==> src/rtl/vend_ctrl_if.sv <==
// Coin-in / vend-status bundle between the key front end, vend_ctrl and the display stage.
// vend_ctrl sits on the slave side: it consumes key_pulse and drives every status field.
interface vend_ctrl_if;
   logic [1:0] key_pulse;
   logic [3:0] credit;
   logic       dispense_on;
   logic       change_on;
   logic [3:0] change_amt;
   logic       coin_reject;
   logic       busy;
   logic [7:0] sold_cnt;

   modport master (
      output key_pulse,
      input  credit, dispense_on, change_on, change_amt, coin_reject, busy, sold_cnt
   );

   modport slave (
      input  key_pulse,
      output credit, dispense_on, change_on, change_amt, coin_reject, busy, sold_cnt
   );
endinterface

==> src/rtl/vend_ctrl.sv <==
// Vending transaction FSM: coin credit, timed dispense/change, sold count; all outputs one cycle after the deciding edge.
// No backpressure: coins arriving while busy are dropped and flagged on coin_reject. Optional refund timeout: VEND_REFUND_TIMEOUT_EN.
module vend_ctrl #(
   parameter int PRICE          = 5,
   parameter int DISP_CYCLES    = 50_000_000,
   parameter int TIMEOUT_CYCLES = 500_000_000
) (
   input logic        CLK_50M,
   input logic        RST_N,
   vend_ctrl_if.slave vif
);
   typedef enum logic [1:0] {S_IDLE, S_COLLECT, S_VEND, S_CHANGE} state_t;

   localparam logic [4:0]  PRICE_U   = 5'(PRICE);
   localparam logic [31:0] DISP_LAST = 32'(DISP_CYCLES - 1);

   state_t      state, state_nxt;
   logic [31:0] phase;
   logic [3:0]  credit_q, credit_nxt;
   logic [3:0]  chg_q, chg_nxt;
   logic [7:0]  sold_q, sold_nxt;
   logic        disp_q, chgon_q, rej_q, busy_q;

   logic        coin;
   logic [4:0]  coin_val, sum;
   logic        pay_done, phase_done, timeout;

   assign coin       = |vif.key_pulse;
   assign coin_val   = {3'b000, vif.key_pulse[1], 1'b0} + {4'b0000, vif.key_pulse[0]};
   assign sum        = {1'b0, credit_q} + coin_val;
   assign pay_done   = (sum >= PRICE_U);
   assign phase_done = (phase == DISP_LAST);

`ifdef VEND_REFUND_TIMEOUT_EN
   localparam logic [31:0] TO_LAST = 32'(TIMEOUT_CYCLES - 1);
   logic [31:0] idle_cnt;

   assign timeout = (state == S_COLLECT) && !coin && (idle_cnt == TO_LAST);

   always_ff @(posedge CLK_50M or negedge RST_N) begin
      if (!RST_N)
         idle_cnt <= '0;
      else if (state == S_COLLECT && state_nxt == S_COLLECT && !coin)
         idle_cnt <= idle_cnt + 32'd1;
      else
         idle_cnt <= '0;
   end
`else
   logic unused_timeout_cfg;
   assign unused_timeout_cfg = ^TIMEOUT_CYCLES;
   assign timeout            = 1'b0;
`endif

   // State register; the phase counter restarts on every state change.
   always_ff @(posedge CLK_50M or negedge RST_N) begin
      if (!RST_N) begin
         state <= S_IDLE;
         phase <= '0;
      end else begin
         state <= state_nxt;
         if (state_nxt != state)
            phase <= '0;
         else if (state == S_VEND || state == S_CHANGE)
            phase <= phase + 32'd1;
      end
   end

   always_comb begin
      state_nxt = state;
      case (state)
         S_IDLE, S_COLLECT: begin
            if (coin)
               state_nxt = pay_done ? S_VEND : S_COLLECT;
            else if (timeout)
               state_nxt = S_CHANGE;
         end
         S_VEND:   if (phase_done) state_nxt = (chg_q != 4'd0) ? S_CHANGE : S_IDLE;
         S_CHANGE: if (phase_done) state_nxt = S_IDLE;
         default:  state_nxt = S_IDLE;
      endcase
   end

   always_comb begin
      credit_nxt = credit_q;
      chg_nxt    = chg_q;
      sold_nxt   = sold_q;
      case (state)
         S_IDLE, S_COLLECT: begin
            if (coin) begin
               // A 3-unit coin on top of PRICE-1 can reach 16 at PRICE=14; hold credit at 15.
               credit_nxt = sum[4] ? 4'hF : sum[3:0];
               if (pay_done)
                  chg_nxt = 4'(sum - PRICE_U);
            end else if (timeout) begin
               chg_nxt = credit_q;
            end
         end
         S_VEND: begin
            if (phase_done) begin
               sold_nxt   = sold_q + 8'd1;
               credit_nxt = 4'd0;
            end
         end
         S_CHANGE: begin
            if (phase_done) begin
               chg_nxt    = 4'd0;
               credit_nxt = 4'd0;
            end
         end
         default: ;
      endcase
   end

   always_ff @(posedge CLK_50M or negedge RST_N) begin
      if (!RST_N) begin
         credit_q <= '0;
         chg_q    <= '0;
         sold_q   <= '0;
         disp_q   <= 1'b0;
         chgon_q  <= 1'b0;
         rej_q    <= 1'b0;
         busy_q   <= 1'b0;
      end else begin
         credit_q <= credit_nxt;
         chg_q    <= chg_nxt;
         sold_q   <= sold_nxt;
         disp_q   <= (state_nxt == S_VEND);
         chgon_q  <= (state_nxt == S_CHANGE);
         busy_q   <= (state_nxt == S_VEND) || (state_nxt == S_CHANGE);
         rej_q    <= coin && (state == S_VEND || state == S_CHANGE);
      end
   end

   assign vif.credit      = credit_q;
   assign vif.change_amt  = chg_q;
   assign vif.sold_cnt    = sold_q;
   assign vif.dispense_on = disp_q;
   assign vif.change_on   = chgon_q;
   assign vif.coin_reject = rej_q;
   assign vif.busy        = busy_q;
endmodule

==> src/flat_wrapper.sv <==
// flat-port wrapper written by rule: the top's interface ports become plain ports
module vend_ctrl_flat 
#(
   parameter int PRICE          = 5,
   parameter int DISP_CYCLES    = 50_000_000,
   parameter int TIMEOUT_CYCLES = 500_000_000
)
  (CLK_50M, RST_N, vif_key_pulse, vif_credit, vif_dispense_on, vif_change_on, vif_change_amt, vif_coin_reject, vif_busy, vif_sold_cnt);
  vend_ctrl_if vif_i ();
  input logic CLK_50M;
  input logic RST_N;
  input wire logic [$bits(vif_i.key_pulse)-1:0] vif_key_pulse;
  output wire logic [$bits(vif_i.credit)-1:0] vif_credit;
  output wire logic [$bits(vif_i.dispense_on)-1:0] vif_dispense_on;
  output wire logic [$bits(vif_i.change_on)-1:0] vif_change_on;
  output wire logic [$bits(vif_i.change_amt)-1:0] vif_change_amt;
  output wire logic [$bits(vif_i.coin_reject)-1:0] vif_coin_reject;
  output wire logic [$bits(vif_i.busy)-1:0] vif_busy;
  output wire logic [$bits(vif_i.sold_cnt)-1:0] vif_sold_cnt;
  assign vif_i.key_pulse = vif_key_pulse;
  assign vif_credit = vif_i.credit;
  assign vif_dispense_on = vif_i.dispense_on;
  assign vif_change_on = vif_i.change_on;
  assign vif_change_amt = vif_i.change_amt;
  assign vif_coin_reject = vif_i.coin_reject;
  assign vif_busy = vif_i.busy;
  assign vif_sold_cnt = vif_i.sold_cnt;
  vend_ctrl #(.PRICE(PRICE), .DISP_CYCLES(DISP_CYCLES), .TIMEOUT_CYCLES(TIMEOUT_CYCLES)) u_core (.CLK_50M(CLK_50M), .RST_N(RST_N), .vif(vif_i));
endmodule
==> config.mk <==
export PLATFORM = asap7
export DESIGN_NAME = vend_ctrl_flat
export DESIGN_NICKNAME = d
export VERILOG_FILES = /design/src/rtl/vend_ctrl_if.sv /design/src/rtl/vend_ctrl.sv /design/src/flat_wrapper.sv
export SDC_FILE = /design/constraint.sdc
export NUM_CORES = 1
export LEC_CHECK = 0
export ABC_AREA = 1
export BUFFER_PORTS_ARGS = -buffer_cell BUFx4_ASAP7_75t_R
export CAP_MARGIN = 40
export CORE_ASPECT_RATIO = 1.2
export CORE_MARGIN = 1.5
export CORE_UTILIZATION = 55
export CORNER = WC
export CTS_CLUSTER_SIZE = 25
export DETAILED_ROUTE_END_ITERATION = 10
export PLACE_DENSITY = 0.78
export SYNTH_ARGS = -nofsm -noshare
export SYNTH_HDL_FRONTEND = slang
export SYNTH_SLANG_ARGS = --single-unit
==> constraint.sdc <==
# times in ps, capacitances in fF
create_clock -name CLK_50M -period 510 [get_ports CLK_50M]
set_input_delay 102 -clock CLK_50M [delete_from_list [all_inputs] [get_ports CLK_50M]]
set_output_delay 102 -clock CLK_50M [all_outputs]
set_load 2 [all_outputs]
==> run summary, run 1 <==
Outcome -> finished with violations
Failing checks -> negative setup slack
Synth-to-layout area growth -> 16.9%
Top cell type's share of synthesized area -> 38.6%
Final setup vio count -> 32
Die area -> 162 um2
CP Data Required Time -> 573 ps
Max-slew headroom -> 39.1%
Mapped Avg Cell Area -> 0.143 um2
Slew Limit Fails -> 0
Reg-to-Reg Start -> u_core.vif.credit[0]
M2 Resource Use GR -> 13.0%
P_leak -> 0.669 uW
CP Launch Type -> register
WP data arrival -> 610 ps
Wl on M2 -> 282 um
Routed M3 length -> 429 um
Clk_skew -> 12.6 ps
Xor/xnor share of the synthesized area -> 8.93%
PnR worst setup slack -> -36.6 ps
Max IR drop VDD -> 2.82 mV
Worst min path class -> in2async
Period utilisation layout -> 107%
Initial DRC Count -> 50
Largest net degree at the start of global routing -> 54
Worst Path Buf+Inv -> 3
Worst setup path category -> reg2reg
Compound-Gate Fraction of Synth Area -> 8.65%
Cells after synthesis -> 365
Synth cell types -> 33
Routed wire length per instance -> 1.43 um
RSZ-0062 raised after global routing -> true
CP max stage delay -> 117 ps
Initial Util -> 55.8%
Worst skew pair latency -> 93 ps
Row count -> 39
F_max -> 1830 MHz
DR vias/cell -> 5.63
Worst Max-Slew Pin Slew -> 195 ps
Gr busiest metal -> M3
DRC -> 0
Final nets -> 469
GR Util M4 -> 1.70%
M4 Routed Length -> 47 um
Number of global-route vias before repair -> 3076
Total number of vias -> 3058
Num Clock Sinks -> 53
Synth area leader -> DFFASRHQNx1
Die W -> 11.9 um
GR Overflow Total -> 0
CP endpoint kind -> register
TritonCTS clock tree -> done
M3 usage -> 14.4%
First-pass GRT wire length -> 1350 um
PnR Total Power -> 301 uW
CP most frequent cell -> NAND2x2
Post-Syn Area -> 52.1 um2
Die Ht -> 13.7 um
CTS max path bufs -> 2
DPL Wire Length -> 618 um
Detailed Route WL -> 776 um
Core Area -> 93.3 um2
Max Fanout on Critical Path -> 15
CP startpoint -> u_core.vif.credit[0]
Top_reg_cell synth -> DFFASRHQNx1
Clock Pin Slew Worst Setup and Hold Paths -> 78 ps
Crit path max-delay family -> simple AND/OR/NAND/NOR gates
Ys async rst share -> 100%
Post-layout min period -> 547 ps
CP Cell Sequence -> INVx2 > NAND2x1 > FAx1 > INVx1 > NAND2x2 > NAND2x2 > NAND2x2 > AND2x4 > OAI21x1 > OAI21x1 > BUFx10 > NOR2x1
Critical path's slowest cell -> DFFASRHQNx1
CTS HTree Levels -> 2
Layout cell share with drive strength beyond 1 -> 32.3%
PD cells -> 4950 nW/um2
Top cells by area, synth -> DFFASRHQNx1, NOR2x2, NAND2x1
CTS Hold Bufs -> 0
Yosys warns -> 1
Antenna diodes -> 0
Max Cap Violations -> 0
Sequential share of the synthesized area -> 38.6%
Post-synthesis register bit count -> 53
Main combinational cell family by area after synthesis -> simple AND/OR/NAND/NOR gates
Fin util -> 65.3%
PortBufs -> 23
Root Buffer -> BUFx2
CTS Buf Count -> 5
GRT Total Usage -> 6.36%
Final Hold Vio Count -> 0
Adder-Cell Fraction of Synth Area -> 0.392%
Fraction of the mapped netlist area in simple logic gates -> 35.6%
First-pass DRT Iterations -> 4
Ports -> 24
Global placer's final weighted congestion -> 0.528
Antenna Violating Nets Remaining -> 0
==> repair_timing <==
action	4_1_cts	5_1_grt
setup buffers	0	1
setup endpoints to repair	32	32
pin swaps	2	1
gates cloned	0	0
gates resized for setup	4	0
==> synthesized netlist by cell type, drive strengths merged, types with 2 or more instances <==
| library cell | instances |
|---|---|
| OAI21 | 22 |
| NOR3 | 8 |
| DFFASRHQN | 53 |
| NAND2 | 47 |
| XNOR2 | 5 |
| BUF | 5 |
| AOI21 | 6 |
| NAND3 | 8 |
| AND4 | 5 |
| AO22 | 2 |
| OR4 | 2 |
| XOR2 | 24 |
| OR3 | 6 |
| AND2 | 12 |
| OR2 | 3 |
| INV | 67 |
| AO21 | 7 |
| NOR2 | 65 |
| AND3 | 13 |
==> per-stage QoR <==
stage	instances	worst slack, ps	instance area, um2	hold slack, ps	setup TNS (ps)
after floorplan	417	-67.1	54.7	73.8	-2009
after global placement	534	-50.5	60.1	81.9	-1429
after detailed placement	534	-54.5	60.1	82.3	-1562
after CTS	542	-32.9	60.8	35.6	-810
after global routing	543	-53.9	60.9	32.8	-1442
final	543	-36.6	60.9	32.9	-898
==> cell families (layout without fill, tap and decap cells) <==
logic type,count (synthesis),in the layout
AOI/OAI and AO/OA,40,40
DFF,53,53
other,1,53
buffers and inverters,72,120
adders and majority gates,1,1
and+or+nand+nor,169,169
xor gates and xnor gates,29,29
==> worst paths after layout <==
path | endpoint | slack, ps | depth (start not counted)
max reg2reg | u_core.phase[14] | -37 | 12
max | u_core.phase[14] | -37 | 12
max in group asynchronous | u_core.phase[21] | 415 | 1
min reg2reg | u_core.vif.change_amt[2] | 78 | 1
min in group CLK_50M | u_core.vif.coin_reject | 60 | 3
min | u_core.vif.credit[0] | 33 | 1
==> power by group <==
group | switching (uW) | leakage [uW] | internal, uW | total, uW
Sequential | 11.0 | 0.105 | 83.5 | 94.6
Combinational | 93.3 | 0.555 | 69.6 | 163
Clock | 32.5 | 0.00896 | 10.8 | 43.3
==> placed cells by master, fill, tap and decap left out, types with 3 or more instances in the layout <==
master,netlist,routed
AND2x2,11,9
AND2x4,1,3
AND3x1,12,12
AND4x1,5,5
AO21x1,7,7
AOI21x1,6,6
BUFx2,1,24
BUFx4,0,23
DFFASRHQNx1,53,53
INVx1,60,59
INVx2,6,7
NAND2x1,44,40
NAND2x2,3,7
NAND3x1,8,8
NOR2x1,33,33
NOR2x2,32,32
NOR3x1,5,5
NOR3x2,3,3
OAI21x1,22,22
OR2x2,3,3
OR3x1,6,6
TIEHIx1,1,53
XNOR2x2,5,5
XOR2x2,24,24
==> sequential cells by signal, indices dropped and copies added (netlist names) <==
register and flops:
u_core.phase 32, u_core.vif.sold_cnt 8, u_core.vif.change_amt 4, u_core.vif.credit 4, u_core.state 1, u_core.vif.busy 1, u_core.vif.change_on 1, u_core.vif.coin_reject 1
u_core.vif.dispense_on 1
==> layer usage <==
metal	vias to the layer above	part of all wire [%]
M2	1711	36
M4	16	6.1
M1	1254	-
M5	0	2.1
M6	0	0
M3	77	55
M7	-	0
==> layout make-up <==
class	count	area, um2
multi-input cells	239	28.3
tie cells	53	2.32
repair buffers	45	4.20
clock inverters	3	0.262
well taps	78	2.27
clock buffers	5	0.365
flip-flops and latches	53	20.1
fillers	516	32.4
inverters	67	3.08
No activity file was read; power rests on OpenSTA's default activity.
==> run 2, diff against run 1 <==
--- a/config.mk
+++ b/config.mk
@@ -14,7 +14,7 @@
 export CORNER = WC
 export CTS_CLUSTER_SIZE = 25
 export DETAILED_ROUTE_END_ITERATION = 10
-export PLACE_DENSITY = 0.78
+export PLACE_DENSITY_LB_ADDON = 0.05
 export SYNTH_ARGS = -nofsm -noshare
 export SYNTH_HDL_FRONTEND = slang
 export SYNTH_SLANG_ARGS = --single-unit
==> run summary, run 2 (synthesis gave the netlist of run 1 again) <==
Max Fanout on Critical Path -> 8
CTS HTree Levels -> 2
First-pass GRT wire length -> 1420 um
RSZ-0062 raised after global routing -> true
WP data arrival -> 617 ps
Ports -> 24
Num Clock Sinks -> 53
Final Hold Vio Count -> 0
Initial Util -> 55.8%
Row count -> 39
Synth-to-layout area growth -> 19.2%
Total number of vias -> 3193
Clk_skew -> 13.4 ps
Global placer's final weighted congestion -> 0.511
CP Data Required Time -> 576 ps
PnR worst setup slack -> -40.9 ps
Antenna diodes -> 0
Routed M3 length -> 466 um
Clock network power share -> 14.6%
Number of global-route vias before repair -> 3102
Flop pwr share -> 30.0%
P_leak -> 0.689 uW
Core Area -> 93.3 um2
Period utilisation layout -> 108%
Failing checks -> negative setup slack
Layout cell share with drive strength beyond 1 -> 33.9%
CP Launch Type -> register
Max reg flops -> 32
Largest Register -> u_core.phase
Worst Max-Slew Pin Slew -> 204 ps
Pint -> 173 uW
Fin util -> 66.5%
Routed wire length per instance -> 1.50 um
Antenna Violating Nets Remaining -> 0
CTS Hold Bufs -> 0
Largest net degree at the start of global routing -> 54
Combinational share of power -> 55.3%
Worst min path class -> in2async
CP endpoint kind -> register
TritonCTS clock tree -> done
Commonest cells after routing, fill and taps aside -> INVx1, DFFASRHQNx1, TIEHIx1
Die W -> 11.9 um
M4 Routed Length -> 41 um
First-pass DRT Iterations -> 2
Pre-CTS setup slack -> -59.4 ps
CTS Buf Count -> 5
Root Buffer -> BUFx2
Post-layout min period -> 551 ps
Wl on M2 -> 301 um
Max IR drop VDD -> 1.99 mV
Initial DRC Count -> 78
Max Cap Violations -> 0
PortBufs -> 23
Max-slew headroom -> 36.1%
F_max -> 1820 MHz
Detailed Route WL -> 828 um
Worst setup path category -> reg2reg
Die area -> 162 um2
GR Overflow Total -> 0
Outcome -> finished with violations
Final nets -> 479
Net switching power -> 143 uW
Commonest non-fill, non-tap cell in the layout -> INVx1
PD cells -> 5110 nW/um2
Slew Limit Fails -> 0
GRT Total Usage -> 6.79%
Die Ht -> 13.7 um
CTS max path bufs -> 2
DRC -> 0
Clock Pin Slew Worst Setup and Hold Paths -> 85 ps
DPL Wire Length -> 650 um
Worst skew pair latency -> 95 ps
DR vias/cell -> 5.77
Final setup vio count -> 36
Net Sw Frac -> 45.3%
==> run 2: critical path: stages, from the launching register on <==
cell and delay [ps]:
DFFASRHQNx1 119, INVx2 22, NAND2x1 19, FAx1 90
INVx1 40, NAND2x2 23, NAND2x2 22, NAND2x2 20
AND2x4 32, OAI21x1 13, OAI21x1 45, BUFx6f 54
NOR3x2 19
==> run 2: area by class of cell <==
| cell class | count | area (um2) |
|---|---|---|
| well taps | 78 | 2.27 |
| clock buffers | 5 | 0.365 |
| flip-flops and latches | 53 | 20.1 |
| tie cells | 53 | 2.32 |
| inverters | 67 | 3.08 |
| repair buffers | 55 | 5.04 |
| clock inverters | 3 | 0.510 |
| multi-input cells | 239 | 28.4 |
| fillers | 525 | 31.2 |
==> run 2: routing by layer <==
| layer | up-vias | GRT usage [%] | share of wire (%) |
|---|---|---|---|
| M7 | - | 0 | 0 |
| M6 | 0 | 0 | 0 |
| M5 | 0 | 1.69 | 2.2 |
| M4 | 19 | 1.65 | 5.0 |
| M3 | 80 | 15.1 | 56 |
| M2 | 1820 | 14.4 | 36 |
| M1 | 1274 | - | - |
==> run 2: path summary, 6_finish.rpt <==
| path | from | endpoint | slack, ps | depth (start not counted) |
|---|---|---|---|---|
| worst max register to register | u_core.vif.credit[0] | u_core.phase[9] | -41 | 12 |
| worst min register to register | u_core.vif.change_amt[3] | u_core.vif.change_amt[3] | 78 | 1 |
| worst max-delay path | u_core.vif.credit[0] | u_core.phase[9] | -41 | 12 |
| min in group CLK_50M | u_core.vif.change_amt[3] | u_core.vif.change_amt[3] | 78 | 1 |
| worst min-delay path | RST_N | u_core.vif.sold_cnt[3] | 26 | 1 |
| max in group asynchronous | RST_N | u_core.vif.credit[2] | 410 | 1 |
==> run 2: per-stage QoR <==
| step | cells | setup TNS (ps) | power, uW | instance area, um2 | hold slack, ps |
|---|---|---|---|---|---|
| after global placement | 536 | -1530 | 260 | 60.2 | 82.1 |
| after global routing | 553 | -2026 | 330 | 62.0 | 28.6 |
| after detailed placement | 536 | -1705 | 262 | 60.2 | 82.1 |
| final | 553 | -1243 | 317 | 62.0 | 26.0 |
| after CTS | 548 | -1183 | 315 | 61.6 | 32.7 |
| after floorplan | 417 | -2009 | 227 | 54.7 | 73.8 |
==> run 2: what timing repair did <==
action	4_1_cts	5_1_grt
endpoints found under the hold margin	0	0
resized for setup	7	1
setup endpoints to repair	32	36
cloned	1	0
pin swaps	4	3
setup buffers	3	5
==> run 2: power by group through the flow <==
stage	clock network [uW]	registers (uW)	logic, uW
after global routing	49.9	96.3	184
after floorplan	0	96.0	131
final	46.4	95.1	175
after CTS	47.0	95.3	172
after global placement	0	97.1	163
after detailed placement	0	97.6	164
==> run 3, diff against run 2 <==
--- a/config.mk
+++ b/config.mk
@@ -5,12 +5,11 @@
 export SDC_FILE = /design/constraint.sdc
 export NUM_CORES = 1
 export LEC_CHECK = 0
-export ABC_AREA = 1
 export BUFFER_PORTS_ARGS = -buffer_cell BUFx4_ASAP7_75t_R
 export CAP_MARGIN = 40
 export CORE_ASPECT_RATIO = 1.2
 export CORE_MARGIN = 1.5
-export CORE_UTILIZATION = 55
+export CORE_UTILIZATION = 54
 export CORNER = WC
 export CTS_CLUSTER_SIZE = 25
 export DETAILED_ROUTE_END_ITERATION = 10
==> run summary, run 3 <==
Core Area -> 76.5 um2
CTS Buf Count -> 5
Row count -> 35
P_leak -> 0.533 uW
Top-count cell post-synth -> DFFASRHQNx1
Post-layout min period -> 499 ps
CTS Hold Bufs -> 0
Period utilisation layout -> 97.8%
WP data arrival -> 559 ps
Wl on M2 -> 275 um
Xor/xnor share of the synthesized area -> 8.57%
Adder-Cell Fraction of Synth Area -> 0.779%
Ports -> 24
Compound-Gate Fraction of Synth Area -> 10.1%
Post-synthesis register bit count -> 53
DPL Wire Length -> 560 um
Fin area -> 51.0 um2
Pint -> 160 uW
Synth area leader -> DFFASRHQNx1
Finished Layout Cells -> 440
Slew Limit Fails -> 0
Antenna diodes -> 0
Largest net degree at the start of global routing -> 54
Routed wire length per instance -> 1.71 um
Critical path's slowest cell -> DFFASRHQNx1
Net Sw Frac -> 36.9%
CTS HTree Levels -> 2
CP Launch Type -> register
CP most frequent cell -> OAI21x1
Fill count -> 440
Main combinational cell family by area after synthesis -> simple AND/OR/NAND/NOR gates
Root Buffer -> BUFx2
Initial DRC Count -> 119
Num Clock Sinks -> 53
DR vias/cell -> 6.62
Mapped Avg Cell Area -> 0.153 um2
Top_reg_cell synth -> DFFASRHQNx1
CP Cell Sequence -> INVx2 > NAND2x2 > FAx1 > XNOR2x2 > OAI21x1 > AOI21x1 > OAI21x1 > BUFx10 > AND4x1
Flop pwr share -> 40.9%
Global placer's final weighted congestion -> 0.546
Number of global-route vias before repair -> 2879
Outcome -> finished, final reports clean
Combinational share of power -> 41.1%
First-pass GRT wire length -> 1270 um
CP Data Required Time -> 570 ps
PortBufs -> 23
M4 Routed Length -> 38 um
Detailed Route WL -> 754 um
Ys async rst share -> 100%
Antenna Violating Nets Remaining -> 0
Commonest cells after routing, fill and taps aside -> DFFASRHQNx1, TIEHIx1, INVx1, AND4x1, BUFx4
PnR Total Power -> 255 uW
CP max stage delay -> 121 ps
Max Fanout on Critical Path -> 32
Worst min path class -> in2async
Fraction of the mapped netlist area in simple logic gates -> 28.2%
Final Hold Vio Count -> 0
Max IR drop VDD -> 1.80 mV
Post-Syn Area -> 43.1 um2
Area post-placement -> 50.1 um2
Hold WS -> 41.3 ps
F_max -> 2000 MHz
Sequential share of the synthesized area -> 46.7%
Cells after synthesis -> 282
Top cell type's share of synthesized area -> 46.7%
Storage cell area -> 20.1 um2
Worst skew pair latency -> 87 ps
Synth-to-layout area growth -> 18.5%
Synth cell types -> 33
Total number of vias -> 2914
Worst Max-Slew Pin Slew -> 183 ps
Die Ht -> 12.8 um
Die W -> 11.2 um
Top cells by area, synth -> DFFASRHQNx1, AND4x1, XNOR2x2
Routed M3 length -> 421 um
Multi-input logic area -> 20.6 um2
PD cells -> 5000 nW/um2
DRC -> 0
Clock Pin Slew Worst Setup and Hold Paths -> 72 ps
Final setup vio count -> 0
GRT Total Usage -> 6.69%
Worst setup path category -> reg2reg
Commonest cells in the netlist -> DFFASRHQNx1, INVx1, AND4x1
Clock network power share -> 18.0%
Max Cap Violations -> 0
Sum Neg Setup Slack -> 0 ps
Layout cell share with drive strength beyond 1 -> 26.8%
GR Overflow Total -> 0
Max reg flops -> 32
Final nets -> 374
TritonCTS clock tree -> done
CP endpoint kind -> register
Die area -> 143 um2
Clk_skew -> 9.28 ps
Max-slew headroom -> 42.8%
Net switching power -> 94.2 uW
First-pass DRT Iterations -> 4
CTS max path bufs -> 2
Placed cells -> 431
Yosys warns -> 1
Largest Register -> u_core.phase
Initial Util -> 56.2%
==> run 3: cell types whose count changed in the layout (fill, tap and decap cells not counted), sizes merged, moves of 8 or more <==
cell / change
AND2: -9
AND4: +23
BUF: -13
INV: -38
NAND2: -38
NOR2: -57
OR2: +10
OR3: +16
OR4: +11
XNOR2: +8
XOR2: -14
==> run 3: what timing repair did <==
action,4_1_cts,5_1_grt
setup buffers,0,1
resized for setup,0,3
hold endpoints to repair,0,0
endpoints found under the setup margin,0,31
==> run 3: layout make-up <==
class / count / area share, %
Inverter: 29 / 2.54
Timing Repair Buffer: 41 / 7.72
Sequential cell: 53 / 39.4
Tie cell: 53 / 4.55
Clock buffer: 6 / 1.11
Tap cell: 70 / 4.00
Clock inverter: 2 / 0.286
Multi-Input combinational cell: 186 / 40.4
==> run 3: stage by stage <==
step	setup slack, ps	utilization (%)
4_1_cts	3.28	66.4
6_report	11.0	66.6
3_3_place_gp	12.8	65.4
3_5_place_dp	6.20	65.4
2_1_floorplan	0.635	-
5_1_grt	-0.602	66.6
==> run 3: worst paths after layout <==
check	cells after the start	endpoint	slack, ps	from
hold reg to reg	1	u_core.vif.change_amt[2]	86	u_core.vif.change_amt[2]
min in group CLK_50M	3	u_core.vif.coin_reject	69	vif_key_pulse[1]
max in group asynchronous	1	u_core.vif.credit[1]	417	RST_N
setup / recovery	9	u_core.phase[8]	11	u_core.vif.credit[0]
hold / removal	1	u_core.phase[29]	41	RST_N
setup reg to reg	9	u_core.phase[8]	11	u_core.vif.credit[0]
==> run 3: kinds of logic after synthesis <==
kind of cell,count (synthesis)
and+or+nand+nor,125
xor gates and xnor gates,23
other,1
buffers and inverters,42
adders and majority gates,2
AOI/OAI and AO/OA,36
DFF,53
==> run 3: power by group through the flow <==
stage,registers [uW],logic [uW],clock network [uW]
after floorplan,105,81.4,0
after global placement,106,103,0
after detailed placement,107,104,0
after CTS,104,104,46.7
after global routing,106,110,50.0
final,104,105,46.0
==> run 3: critical path: cells and delay by family (launching register included) <==
family          cells  cell delay, ps
flops               1             121
buf+inv             2              79
compound gates      3              76
xor+xnor            1              72
simple gates        2              71
fa+ha+maj           1              46
==> run 3: routing by layer <==
layer / global-route usage (%) / share of wire [%] / vias up
M1: - / - / 1117
M2: 14.1 / 36 / 1652
M3: 15.3 / 56 / 123
M4: 1.19 / 5.0 / 22
M5: 1.61 / 2.4 / 0
M6: 0 / 0 / 0
M7: 0 / 0 / -
